### config.mk
export PLATFORM = asap7
export DESIGN_NAME = ps2_rx_fifo
export DESIGN_NICKNAME = d
export VERILOG_FILES = /design/src/rtl/ps2_pkg.sv /design/src/rtl/sync_fifo.sv /design/src/rtl/ps2_rx_fifo.sv
export SDC_FILE = /design/constraint.sdc
export NUM_CORES = 1
export LEC_CHECK = 0
export ABC_CLOCK_PERIOD_IN_PS = 476
export BUFFER_PORTS_ARGS = -buffer_cell BUFx3_ASAP7_75t_R
export CORE_ASPECT_RATIO = 1.75
export CORE_MARGIN = 2
export CORE_UTILIZATION = 35
export CORNER = BC
export DETAILED_ROUTE_END_ITERATION = 8
export GPL_ROUTABILITY_DRIVEN = 0
export GPL_TIMING_DRIVEN = 0
export PLACE_DENSITY = 0.53
export SETUP_SLACK_MARGIN = 5.0
export SYNTH_ARGS = -nofsm -noshare
export SYNTH_HDL_FRONTEND = slang
export SYNTH_HIERARCHICAL = 1
export SYNTH_MINIMUM_KEEP_SIZE = 0
export SYNTH_SLANG_ARGS = --single-unit
### constraint.sdc
# times in ps, capacitances in fF
create_clock -name clk -period 476 [get_ports clk]
set_input_delay 47.6 -clock clk [delete_from_list [all_inputs] [get_ports clk]]
set_output_delay 47.6 -clock clk [all_outputs]
set_load 10 [all_outputs]
### src/rtl/ps2_pkg.sv
// PS/2 receive path shared types and constants.
// Entry layout is {ext, brk, code[7:0]}.
package ps2_pkg;

  typedef enum logic [1:0] {
    ST_IDLE,
    ST_DATA,
    ST_PARITY,
    ST_STOP
  } rx_state_t;

  localparam logic [7:0] PS2_EXT = 8'hE0;
  localparam logic [7:0] PS2_BRK = 8'hF0;
  localparam int ENTRY_W = 10;

  typedef struct packed {
    logic       ext;
    logic       brk;
    logic [7:0] code;
  } entry_t;

  function automatic logic odd_ok(
    input logic [7:0] d,
    input logic       p
  );
    return ^{d, p};
  endfunction

endpackage

### src/rtl/sync_fifo.sv
// Single-clock FIFO with a registered show-ahead head.
// Head holds its last value while the FIFO is empty.
module sync_fifo #(
  parameter int WIDTH = 10,
  parameter int DEPTH = 8
) (
  input  logic                     clk,
  input  logic                     rstn,
  input  logic                     push,
  input  logic [WIDTH-1:0]         wr_data,
  input  logic                     pop,
  output logic [WIDTH-1:0]         head,
  output logic [$clog2(DEPTH):0]   count,
  output logic                     full,
  output logic                     empty
);

  localparam int AW = $clog2(DEPTH);
  localparam int CW = AW + 1;

  logic [WIDTH-1:0] mem [DEPTH];
  logic [AW-1:0]    wptr;
  logic [AW-1:0]    rptr;
  logic [AW-1:0]    rptr_n;
  logic [CW-1:0]    count_n;
  logic             do_push;
  logic             do_pop;

  assign empty   = (count == '0);
  assign full    = (count == CW'(DEPTH));
  assign do_pop  = pop && !empty;
  assign do_push = push && (!full || do_pop);
  assign rptr_n  = rptr + AW'(do_pop);
  assign count_n = count + CW'(do_push) - CW'(do_pop);

  always_ff @(posedge clk) begin
    if (do_push) mem[wptr] <= wr_data;
  end

  // New head bypasses memory when it is the slot written this cycle.
  always_ff @(posedge clk) begin
    if (!rstn) begin
      wptr  <= '0;
      rptr  <= '0;
      count <= '0;
      head  <= '0;
    end else begin
      if (do_push) wptr <= wptr + AW'(1);
      rptr  <= rptr_n;
      count <= count_n;
      if (count_n != '0) begin
        if (do_push && (rptr_n == wptr)) head <= wr_data;
        else head <= mem[rptr_n];
      end
    end
  end

endmodule

### src/rtl/ps2_rx_fifo.sv
// PS/2 keyboard receiver with prefix merging feeding a key FIFO.
// Sticky error flags report parity, framing/timeout and overflow.
module ps2_rx_fifo
  import ps2_pkg::*;
#(
  parameter int FIFO_DEPTH   = 8,
  parameter int FILT_LEN     = 4,
  parameter int TIMEOUT_CYC  = 100000,
  parameter int MERGE_PREFIX = 1
) (
  input  logic                          clk,
  input  logic                          rstn,
  input  logic                          ps2_clk,
  input  logic                          ps2_data,
  input  logic                          rd,
  input  logic                          clr_err,
  output logic [ENTRY_W-1:0]            data_out,
  output logic                          ready,
  output logic [$clog2(FIFO_DEPTH):0]   count,
  output logic                          overflow,
  output logic                          parity_err,
  output logic                          frame_err
);

  localparam int TW = $clog2(TIMEOUT_CYC + 1);

  logic [1:0]          clk_sync;
  logic [1:0]          data_sync;
  logic [FILT_LEN-1:0] win;
  logic                filt;
  logic                fall;
  logic                sdat;

  always_ff @(posedge clk) begin
    if (!rstn) begin
      clk_sync  <= 2'b11;
      data_sync <= 2'b11;
      win       <= '1;
      filt      <= 1'b1;
    end else begin
      clk_sync  <= {clk_sync[0], ps2_clk};
      data_sync <= {data_sync[0], ps2_data};
      win       <= FILT_LEN'({win, clk_sync[1]});
      if (win == '0) filt <= 1'b0;
      else if (&win) filt <= 1'b1;
    end
  end

  assign sdat = data_sync[1];
  assign fall = filt && (win == '0);

  rx_state_t   state;
  logic [2:0]  bitcnt;
  logic [7:0]  shreg;
  logic        par;
  logic [TW-1:0] tout;
  logic        timeout;
  logic        byte_vld;
  logic [7:0]  byte_q;
  logic        perr_evt;
  logic        ferr_evt;

  assign timeout = (state != ST_IDLE) && !fall &&
                   (tout == TW'(TIMEOUT_CYC - 1));

  always_ff @(posedge clk) begin
    if (!rstn) begin
      state    <= ST_IDLE;
      bitcnt   <= '0;
      shreg    <= '0;
      par      <= 1'b0;
      tout     <= '0;
      byte_vld <= 1'b0;
      byte_q   <= '0;
      perr_evt <= 1'b0;
      ferr_evt <= 1'b0;
    end else begin
      byte_vld <= 1'b0;
      perr_evt <= 1'b0;
      ferr_evt <= 1'b0;
      if (fall || state == ST_IDLE) tout <= '0;
      else tout <= tout + TW'(1);
      if (timeout) begin
        state    <= ST_IDLE;
        ferr_evt <= 1'b1;
        tout     <= '0;
      end else if (fall) begin
        unique case (state)
          ST_IDLE: begin
            if (!sdat) begin
              state  <= ST_DATA;
              bitcnt <= '0;
            end
          end
          ST_DATA: begin
            shreg  <= {sdat, shreg[7:1]};
            bitcnt <= bitcnt + 3'd1;
            if (bitcnt == 3'd7) state <= ST_PARITY;
          end
          ST_PARITY: begin
            par   <= sdat;
            state <= ST_STOP;
          end
          ST_STOP: begin
            state <= ST_IDLE;
            if (!sdat) ferr_evt <= 1'b1;
            else if (!odd_ok(shreg, par)) perr_evt <= 1'b1;
            else begin
              byte_vld <= 1'b1;
              byte_q   <= shreg;
            end
          end
          default: state <= ST_IDLE;
        endcase
      end
    end
  end

  logic   merge;
  logic   is_ext;
  logic   is_brk;
  logic   ext_pend;
  logic   brk_pend;
  logic   push;
  entry_t push_data;

  assign merge  = (MERGE_PREFIX != 0);
  assign is_ext = merge && (byte_q == PS2_EXT);
  assign is_brk = merge && (byte_q == PS2_BRK);
  assign push   = byte_vld && !is_ext && !is_brk;

  always_comb begin
    push_data      = '0;
    push_data.code = byte_q;
    if (merge) begin
      push_data.ext = ext_pend;
      push_data.brk = brk_pend;
    end
  end

  // Prefixes persist across dropped frames until a key byte consumes them.
  always_ff @(posedge clk) begin
    if (!rstn) begin
      ext_pend <= 1'b0;
      brk_pend <= 1'b0;
    end else if (byte_vld && merge) begin
      if (is_ext) ext_pend <= 1'b1;
      else if (is_brk) brk_pend <= 1'b1;
      else begin
        ext_pend <= 1'b0;
        brk_pend <= 1'b0;
      end
    end
  end

  logic fifo_full;
  logic fifo_empty;

  sync_fifo #(
    .WIDTH (ENTRY_W),
    .DEPTH (FIFO_DEPTH)
  ) u_fifo (
    .clk     (clk),
    .rstn    (rstn),
    .push    (push),
    .wr_data (push_data),
    .pop     (rd),
    .head    (data_out),
    .count   (count),
    .full    (fifo_full),
    .empty   (fifo_empty)
  );

  assign ready = !fifo_empty;

  logic ovf_evt;
  assign ovf_evt = push && fifo_full && !rd;

  // Event assignments come last so a same-cycle error beats clr_err.
  always_ff @(posedge clk) begin
    if (!rstn) begin
      overflow   <= 1'b0;
      parity_err <= 1'b0;
      frame_err  <= 1'b0;
    end else begin
      if (clr_err) begin
        overflow   <= 1'b0;
        parity_err <= 1'b0;
        frame_err  <= 1'b0;
      end
      if (ovf_evt)  overflow   <= 1'b1;
      if (perr_evt) parity_err <= 1'b1;
      if (ferr_evt) frame_err  <= 1'b1;
    end
  end

endmodule

==> metrics.txt, run 1 <==
status complete, no violations; detailed-route vias per instance 6.83; Sink Count 156; setup repair bufs after CTS 0; Initial Util 0.356; post-synthesis register bit count 156; row count 89; vias in the first global route 7450; Commonest cells post-synth DFFHQNx1 (156), AO21x1 (113), INVx1 (91); register area share after synthesis 0.385; Layout area overhead 13.2%; # diodes 0; Sw Pwr 592 µW; worst clock skew 7.78 ps; setup violators final 0; syn avg cell area 0.123 µm²; Clock Root Buffer BUFx8; PwrDens 13800 mW/mm²; area fraction of the dominant cell type after synthesis 0.385; Worst-Skew Late Latency 63 ps; Final Hold Viols 0; first-pass GRT wire length 4150 µm; core area 332 µm²; Seq pwr share 0.300; I/O pin count 24; element type at the critical path end flop; Hold Buf Count CTS 2; Synth Warn # 33; Slew Limit Fails 0; post-route clock period utilization 0.817; fillers 1665; PostCTS Resize Cnt 0; height of the die 28.3 µm; cts bufs inserted 17; RSZ-0062 raised after global routing no; drt drc 0; area leader, netlist DFFHQNx1; CP Launch Type flop; Post-DP HPWL 2070 µm; Clock Tree Buf Depth 2; Vias 8145; Clock Power Share 0.373; CTS tree done; Pre-antenna DRT Iters 3; most common cell in the netlist DFFHQNx1; dominant cells by area after synthesis DFFHQNx1 (39%), AO21x1 (8.4%), NOR2x1 (6.4%); Logic pwr share 0.327; Mapped Cells 957; maximum VDD drop 3.76 mV; critical path arrival 438 ps; GR Overflow Total 0; Max Fclk 2570 MHz; fin crit period 389 ps; Final ANT Viol Nets 0; share of layout cells above drive strength 1 0.274; IO Port Bufs 23; total internal power 1260 µW; CP Class reg -> reg; Synth Net Count 964; die width 17.9 µm; Slew @ Worst Pin 87.6 ps; pin count of the biggest net entering global routing 17; hold_ws 6.90 ps; Rel. slew slack 0.726; HP Class in -> reg; Crit Path Max Fanout 10; Cell Area, Synth 118 µm²; # H-tree levels 4; ys flop type DFFHQNx1; setup_tns 0 ps; Leak 0.0919 µW; Sw Ratio 0.320; MaxCap Viol Count 0; Req. time, crit path 525 ps; Total GRT Usage 0.0661; Synth async-reset ratio 0; clock slew at reported path FFs 12 ps; per-cell routed wire length 2.29 µm; DRT Wirelength 2730 µm; synth unique cells 41; full die area 506 µm²; DR iter-0 viols 151; final net count 1008
area by class of cell:
cell class                      count  area (µm²)  share of cell area
Sequential cell                   156        45.5               0.340
Timing Repair Buffer               25        2.16              0.0161
Buffer                             76        5.95              0.0445
Inverter                           92        4.04              0.0302
Multi-Input combinational cell    633        62.7               0.469
Clock inverter                      7       0.933             0.00698
Clock buffer                       25        7.30              0.0546
Tap cell                          178        5.19              0.0388
path summary, 6_finish.rpt:
path	start	to	slack, ps	cells past startpoint
worst max-delay path	u_fifo/count[2]	u_fifo/head[8]	87	14
worst min-delay path	clr_err	frame_err	7	3
worst max register to register	u_fifo/count[2]	u_fifo/head[8]	87	14
worst min register to register	clk_sync[1]	win[0]	31	1
cells in the final DEF (no fill, tap or decap), types with 24 or more instances in the layout:
master      n
AND2x2     32
AND3x1     71
AO21x1    113
BUFx2      69
BUFx3      28
DFFHQNx1  156
INVx1      91
NAND2x1    60
NOR2x1     87
OA211x2    37
OA21x2     28
OAI21x1    31
OR3x1      24
worst max-delay path, stage by stage, from the launching register on:
cell	delay, ps
DFFHQNx1	52
AND4x1	27
BUFx6f	17
NOR2x2	10
BUFx6f	17
BUFx2	27
AND2x2	25
FAx1	18
XNOR2x2	26
XNOR2x2	25
OR2x2	18
NOR3x1	31
BUFx2	39
AO21x1	17
OA211x2	18
metal layers:
layer / part of all wire / wire (µm) / vias up / track usage
M7: 0 / 0 / - / 0
M6: 0 / 0 / 0 / 0
M5: 0.034 / 93 / 2 / 0.0233
M4: 0.041 / 111 / 51 / 0.0149
M3: 0.57 / 1560 / 269 / 0.157
M2: 0.35 / 962 / 4479 / 0.121
M1: - / - / 3344 / -
state kept, by name, indices dropped and copies added (netlist names), 2 cells and up:
register,flops
bitcnt,3
byte_q,8
clk_sync,2
data_sync,2
shreg,8
state,2
tout,17
u_fifo/count,4
u_fifo/head,10
u_fifo/mem,80
u_fifo/rptr,3
u_fifo/wptr,3
win,4
cell families (layout without fill, tap and decap cells):
family	count (synthesis)	in the layout	share of synthesized area
and+or+nand+nor	360	360	0.280
DFF	156	156	0.385
xor gates and xnor gates	21	21	0.0289
buffers and inverters	168	225	0.0845
adders and majority gates	1	1	0.00173
AOI/OAI and AO/OA	251	251	0.220
power by group through the flow:
stage	Clock, µW	Combinational (µW)	Sequential, µW
3_5_place_dp	0	606	569
2_1_floorplan	0	516	567
4_1_cts	698	608	554
5_1_grt	716	630	554
6_report	690	605	554
3_3_place_gp	0	606	569
through the flow:
| stage | instance area, µm² | cells | setup slack [ps] | power (µW) | util |
|---|---|---|---|---|---|
| floorplan | 118 | 957 | 120 | 1080 | - |
| global route | 134 | 1192 | 76.1 | 1900 | 0.403 |
| detailed placement | 125 | 1158 | 81.8 | 1180 | 0.377 |
| finish | 134 | 1192 | 87.1 | 1850 | 0.403 |
| global placement | 125 | 1158 | 81.7 | 1170 | 0.377 |
| CTS | 134 | 1192 | 83.6 | 1860 | 0.403 |
Power figures use the tool's default switching activity.
==> inputs of run 2 (changes only) <==
--- a/config.mk
+++ b/config.mk
@@ -5,7 +5,7 @@
 export SDC_FILE = /design/constraint.sdc
 export NUM_CORES = 1
 export LEC_CHECK = 0
-export ABC_CLOCK_PERIOD_IN_PS = 476
+export ABC_CLOCK_PERIOD_IN_PS = 320
 export BUFFER_PORTS_ARGS = -buffer_cell BUFx3_ASAP7_75t_R
 export CORE_ASPECT_RATIO = 1.75
 export CORE_MARGIN = 2
@@ -14,7 +14,7 @@
 export DETAILED_ROUTE_END_ITERATION = 8
 export GPL_ROUTABILITY_DRIVEN = 0
 export GPL_TIMING_DRIVEN = 0
-export PLACE_DENSITY = 0.53
+export PLACE_DENSITY = 0.55
 export SETUP_SLACK_MARGIN = 5.0
 export SYNTH_ARGS = -nofsm -noshare
 export SYNTH_HDL_FRONTEND = slang
==> constraint.sdc (replaced) <==
# times in ps, capacitances in fF
create_clock -name clk -period 320 [get_ports clk]
set_input_delay 32 -clock clk [delete_from_list [all_inputs] [get_ports clk]]
set_output_delay 32 -clock clk [all_outputs]
set_load 10 [all_outputs]
==> run 2 against run 1 <==
Count of clock-buffer cells in the layout increased by 1. Clock power grew 36%. First-iteration DRC count fell by 25%. Wire length grew 0.48%. Register-to-register slack lost 86 ps.
==> metrics.txt, run 2 (synthesized netlist as in run 1, its figures left out) <==
status complete, no violations; Final ANT Viol Nets 0; per-cell routed wire length 2.27 µm; full die area 506 µm²; Top reg by flops u_fifo/mem; Clock Tree Buf Depth 2; cts bufs inserted 17; grt M2 use 0.121; post-route insts no fill 1210; Slew Limit Fails 0; Pre-antenna DRT Iters 4; # H-tree levels 4; CP delay by family, top XOR/XNOR gates; # diodes 0; height of the die 28.3 µm; fin util 0.406; Max Fclk 3130 MHz; M3 Usage GRT 0.166; Vias 8271; gr busiest metal M3; Leak 0.0933 µW; critical path arrival 372 ps; Critical Path Max Stage Delay 37 ps; drt drc 0; CP cell instances INVx2 > AND4x1 > AO21x2 > INVx2 > XOR2x2 > AND2x4 > INVx3 > FAx1 > XNOR2x2 > XNOR2x2 > OR2x2 > NOR3x2 > BUFx6f > AO21x1 > OA211x2; pin count of the biggest net entering global routing 17; Slew @ Worst Pin 88.3 ps; Final Hold Viols 0; die width 17.9 µm; fin crit period 319 ps; worst clock skew 5.00 ps; M4 wire length 95 µm; Rel. slew slack 0.724; leading registers by flop count u_fifo/mem (80), tout (17), u_fifo/head (10); detailed-route vias per instance 6.84; Sink Count 156; CP Class reg -> reg; M2 wire length 962 µm; vias in the first global route 7716; I/O pin count 24; commonest non-fill, non-tap cell in the layout DFFHQNx1; RSZ-0062 raised after global routing yes; Crit Path Max Fanout 7; MaxCap Viol Count 0; final net count 1026; DR iter-0 viols 113; setup_tns 0 ps; M4 Track Usage GR 0.0123; Largest register FFs 80; DRT Wirelength 2740 µm; Post-DP HPWL 2070 µm; post-route clock period utilization 0.997; dpl cells 1158; clock slew at reported path FFs 10 ps; row count 89; IO Port Bufs 23; commonest cells after routing, fill and taps aside DFFHQNx1 (154), AO21x1 (112), INVx1 (87), NOR2x1 (87), BUFx2 (73); element type at the critical path end flop; Worst path slowest cell DFFHQNx1; WL M3 1630 µm; share of layout cells above drive strength 1 0.295; Total GRT Usage 0.0666; PnR Total Power 2740 µW; GR Overflow Total 0; HP Class in -> reg; CTS tree done; Worst-Skew Late Latency 60 ps; Layout area overhead 14.1%; PwrDens 20300 mW/mm²; core area 332 µm²; first-pass GRT wire length 4210 µm; CP Launch Type flop; Initial Util 0.356; Req. time, crit path 373 ps; worst path bufs/invs 4; maximum VDD drop 5.36 mV; setup violators final 0; Clock Root Buffer BUFx8
-- run 2: changes by cell type in the layout (fill, tap and decap cells not counted), moves of 3 or more --
| cell | delta |
|---|---|
| INVx1 | -4 |
| INVx2 | +3 |
| BUFx3 | +13 |
| BUFx2 | +4 |
-- run 2: stage by stage --
step / hold slack, ps / area (µm²) / setup slack, ps
floorplan: 30.4 / 119 / 3.10
global placement: 30.6 / 126 / -21.3
detailed placement: 31.1 / 126 / -22.9
CTS: 0.456 / 135 / 5.15
global route: 1.50 / 135 / -9.72
finish: 4.97 / 135 / 1.01
-- run 2: worst paths after layout --
kind | from | endpoint | slack, ps | cells past startpoint
min reg2reg | data_sync[0] | data_sync[1] | 31 | 1
max reg2reg | byte_q[7] | u_fifo/head[8] | 1 | 15
min | clr_err | parity_err | 5 | 4
max | byte_q[7] | u_fifo/head[8] | 1 | 15
-- run 2: cell type report --
type / instances / area (µm²)
Tap cell: 178 / 5.19
Fill cell: 1718 / 197
Buffer: 75 / 5.95
Sequential cell: 156 / 45.5
Clock inverter: 6 / 0.569
Multi-Input combinational cell: 633 / 62.9
Clock buffer: 26 / 6.69
Inverter: 92 / 4.11
Timing Repair Buffer: 44 / 3.85
-- run 2: metal layers --
layer	up-vias	part of all wire
M7	-	0
M4	46	0.035
M6	0	0
M2	4612	0.35
M1	3379	-
M5	0	0.020
M3	234	0.59
-- run 2: what timing repair did --
item,in CTS,in global routing
setup buffers,13,1
hold buffers,6,0
resized for setup,5,4
pin swaps,3,10
endpoints found under the setup margin,10,9
hold endpoints to repair,5,0
gates cloned,1,0
-- run 2: report_power, final --
group / leakage [µW] / switching (µW) / internal, µW
sequential: 0.0233 / 20.6 / 799
combinational: 0.0629 / 532 / 454
clock: 0.00703 / 337 / 598
total: 0.0933 / 889 / 1850
-- run 2: worst register-to-register path, stage delays in order (launching register included) --
cell,delay [ps]
DFFHQNx1,37
INVx2,9
AND4x1,22
AO21x2,19
INVx2,9
XOR2x2,25
AND2x4,15
INVx3,5
FAx1,18
XNOR2x2,29
XNOR2x2,21
OR2x2,18
NOR3x2,18
BUFx6f,30
AO21x1,17
OA211x2,21
==> inputs of run 3 (changes only) <==
--- a/config.mk
+++ b/config.mk
@@ -5,7 +5,7 @@
 export SDC_FILE = /design/constraint.sdc
 export NUM_CORES = 1
 export LEC_CHECK = 0
-export ABC_CLOCK_PERIOD_IN_PS = 320
+export ABC_CLOCK_PERIOD_IN_PS = 260
 export BUFFER_PORTS_ARGS = -buffer_cell BUFx3_ASAP7_75t_R
 export CORE_ASPECT_RATIO = 1.75
 export CORE_MARGIN = 2
==> constraint.sdc (replaced) <==
# times in ps, capacitances in fF
create_clock -name clk -period 260 [get_ports clk]
set_input_delay 26 -clock clk [delete_from_list [all_inputs] [get_ports clk]]
set_output_delay 26 -clock clk [all_outputs]
set_load 10 [all_outputs]
==> run 3 against run 2 <==
The run now ends with setup timing unresolved. Design area grew 1.2%. Count of clock-buffer cells in the layout grew 2. Critical endpoint unchanged. Maximum frequency increased by 2.2%. Worst hold slack better by 0.22 ps. Power grew 28%. Critical path depth unchanged. Via count decreased by 0.52%. Clock skew about the same. Core utilization increased by 0.50 points. First-iteration DRC count up 58%.
==> metrics.txt, run 3 (synthesized netlist as in run 1, its figures left out) <==
Final Hold Viols 0; Worst path slowest cell DFFHQNx1; final net count 1032; violated checks setup timing; detailed-route vias per instance 6.77; post-route clock period utilization 1.20; Clock Root Buffer BUFx8; CP delay by family, top XOR/XNOR gates; Total GRT Usage 0.0660; cts bufs inserted 17; WL M3 1590 µm; RR Startpoint byte_q[7]; Top reg by flops u_fifo/mem; fin crit period 312 ps; per-cell routed wire length 2.25 µm; CP Launch Type flop; maximum VDD drop 7.10 mV; M4 wire length 97 µm; IO Port Bufs 23; worst reg2reg path endpoint u_fifo/head[8]; critical path arrival 366 ps; RSZ-0062 raised after global routing yes; I/O pin count 24; core area 332 µm²; share of layout cells above drive strength 1 0.299; leading registers by flop count u_fifo/mem (80), tout (17), u_fifo/head (10); commonest non-fill, non-tap cell in the layout DFFHQNx1; pin count of the biggest net entering global routing 17; Leak 0.0951 µW; PwrDens 25800 mW/mm²; first-pass GRT wire length 4170 µm; Slew @ Worst Pin 90.3 ps; hold_sp rstn; hold path cells 3; DRT Wirelength 2730 µm; commonest cells after routing, fill and taps aside DFFHQNx1 (155), AO21x1 (111), INVx1 (87), NOR2x1 (87); worst clock skew 5.01 ps; hold_ws 5.19 ps; GR Overflow Total 0; HP Class in -> reg; Vias 8228; Clock Tree Buf Depth 2; Worst R2R Setup Slack -52 ps; Sink Count 156; full die area 506 µm²; row count 89; Slew Limit Fails 0; Req. time, crit path 314 ps; worst r2r path cells 15; fin area 136 µm²; Worst-Skew Late Latency 61 ps; Max Fclk 3200 MHz; hold path endpoint u_fifo/head[9]; # diodes 0; Crit Path Max Fanout 5; M2 wire length 964 µm; die width 17.9 µm; Rel. slew slack 0.718; Final ANT Viol Nets 0; CP cell instances INVx2 > AND4x1 > AO21x2 > INVx2 > XOR2x2 > AND2x4 > INVx3 > FAx1 > XNOR2x2 > XNOR2x2 > OR2x2 > NOR3x2 > BUFx6f > AO21x1 > OA211x2; DR iter-0 viols 178; Initial Util 0.356; worst path bufs/invs 4; Largest register FFs 80; Post-Place Setup Slack -83.5 ps; # H-tree levels 4; Post-DP HPWL 2050 µm; PnR worst setup slack -52.0 ps; Critical Path Max Stage Delay 37 ps; Layout area overhead 15.5%; CTS tree done; status finished with violations; Pre-antenna DRT Iters 4; clock slew at reported path FFs 10 ps; element type at the critical path end flop; fillers 1672; height of the die 28.3 µm; setup violators final 10; drt drc 0; dpl cells 1158; Post-DP Area 126 µm²; post-route insts no fill 1216; MaxCap Viol Count 0; vias in the first global route 7707; CP Class reg -> reg
[run 3: how the worst max path moves through the flow]
stage                          startpoint        endpoint  slack (ps)  depth (start not counted)
final                           byte_q[7]  u_fifo/head[8]         -52                         15
after global routing            byte_q[7]  u_fifo/head[8]         -61                         15
after CTS                 u_fifo/count[3]  u_fifo/head[8]         -52                         15
after detailed placement  u_fifo/count[2]  u_fifo/head[8]         -84                         14
after global placement    u_fifo/count[2]  u_fifo/head[8]         -82                         14
after floorplan           u_fifo/count[3]  u_fifo/head[8]         -57                         15
[run 3: stage by stage]
stage	total power, µW	setup TNS, ps	utilization
2_1_floorplan	2020	-519	-
3_3_place_gp	2190	-975	0.379
3_5_place_dp	2190	-1013	0.379
6_report	3520	-500	0.411
4_1_cts	3540	-495	0.410
5_1_grt	3610	-587	0.411
[run 3: worst reg2reg max path, stage delays in order (launching register included)]
cell      delay [ps]
DFFHQNx1          37
INVx2              9
AND4x1            20
AO21x2            19
INVx2              8
XOR2x2            25
AND2x4            15
INVx3              5
FAx1              18
XNOR2x2           29
XNOR2x2           21
OR2x2             18
NOR3x2            17
BUFx6f            26
AO21x1            17
OA211x2           21
[run 3: report_power, final]
group	switching (µW)	internal, µW	total, µW
clock network	418	844	1260
logic	663	588	1250
registers	25.0	983	1010
[run 3: layer usage]
| layer | vias up | global-route usage | part of all wire |
|---|---|---|---|
| M7 | - | 0 | 0 |
| M6 | 0 | 0 | 0 |
| M5 | 0 | 0.0208 | 0.028 |
| M4 | 47 | 0.0146 | 0.036 |
| M3 | 242 | 0.162 | 0.58 |
| M2 | 4550 | 0.118 | 0.35 |
| M1 | 3389 | - | - |
[run 3: repair_timing]
| item | CTS | global route |
|---|---|---|
| endpoints found under the setup margin | 33 | 48 |
| pin swaps | 7 | 4 |
| resized for setup | 12 | 7 |
| setup buffers | 15 | 0 |
| hold endpoints to repair | 5 | 0 |
| cloned | 2 | 0 |
| hold buffers | 9 | 0 |
[run 3: final cells by class]
cell class | instances | area, µm² | area share
Buffer | 76 | 6.40 | 0.0469
Sequential cell | 156 | 45.5 | 0.333
Clock inverter | 4 | 0.379 | 0.00278
Tap cell | 178 | 5.19 | 0.0380
Multi-Input combinational cell | 633 | 62.9 | 0.461
Clock buffer | 28 | 7.65 | 0.0561
Inverter | 92 | 4.11 | 0.0301
Timing Repair Buffer | 49 | 4.30 | 0.0315
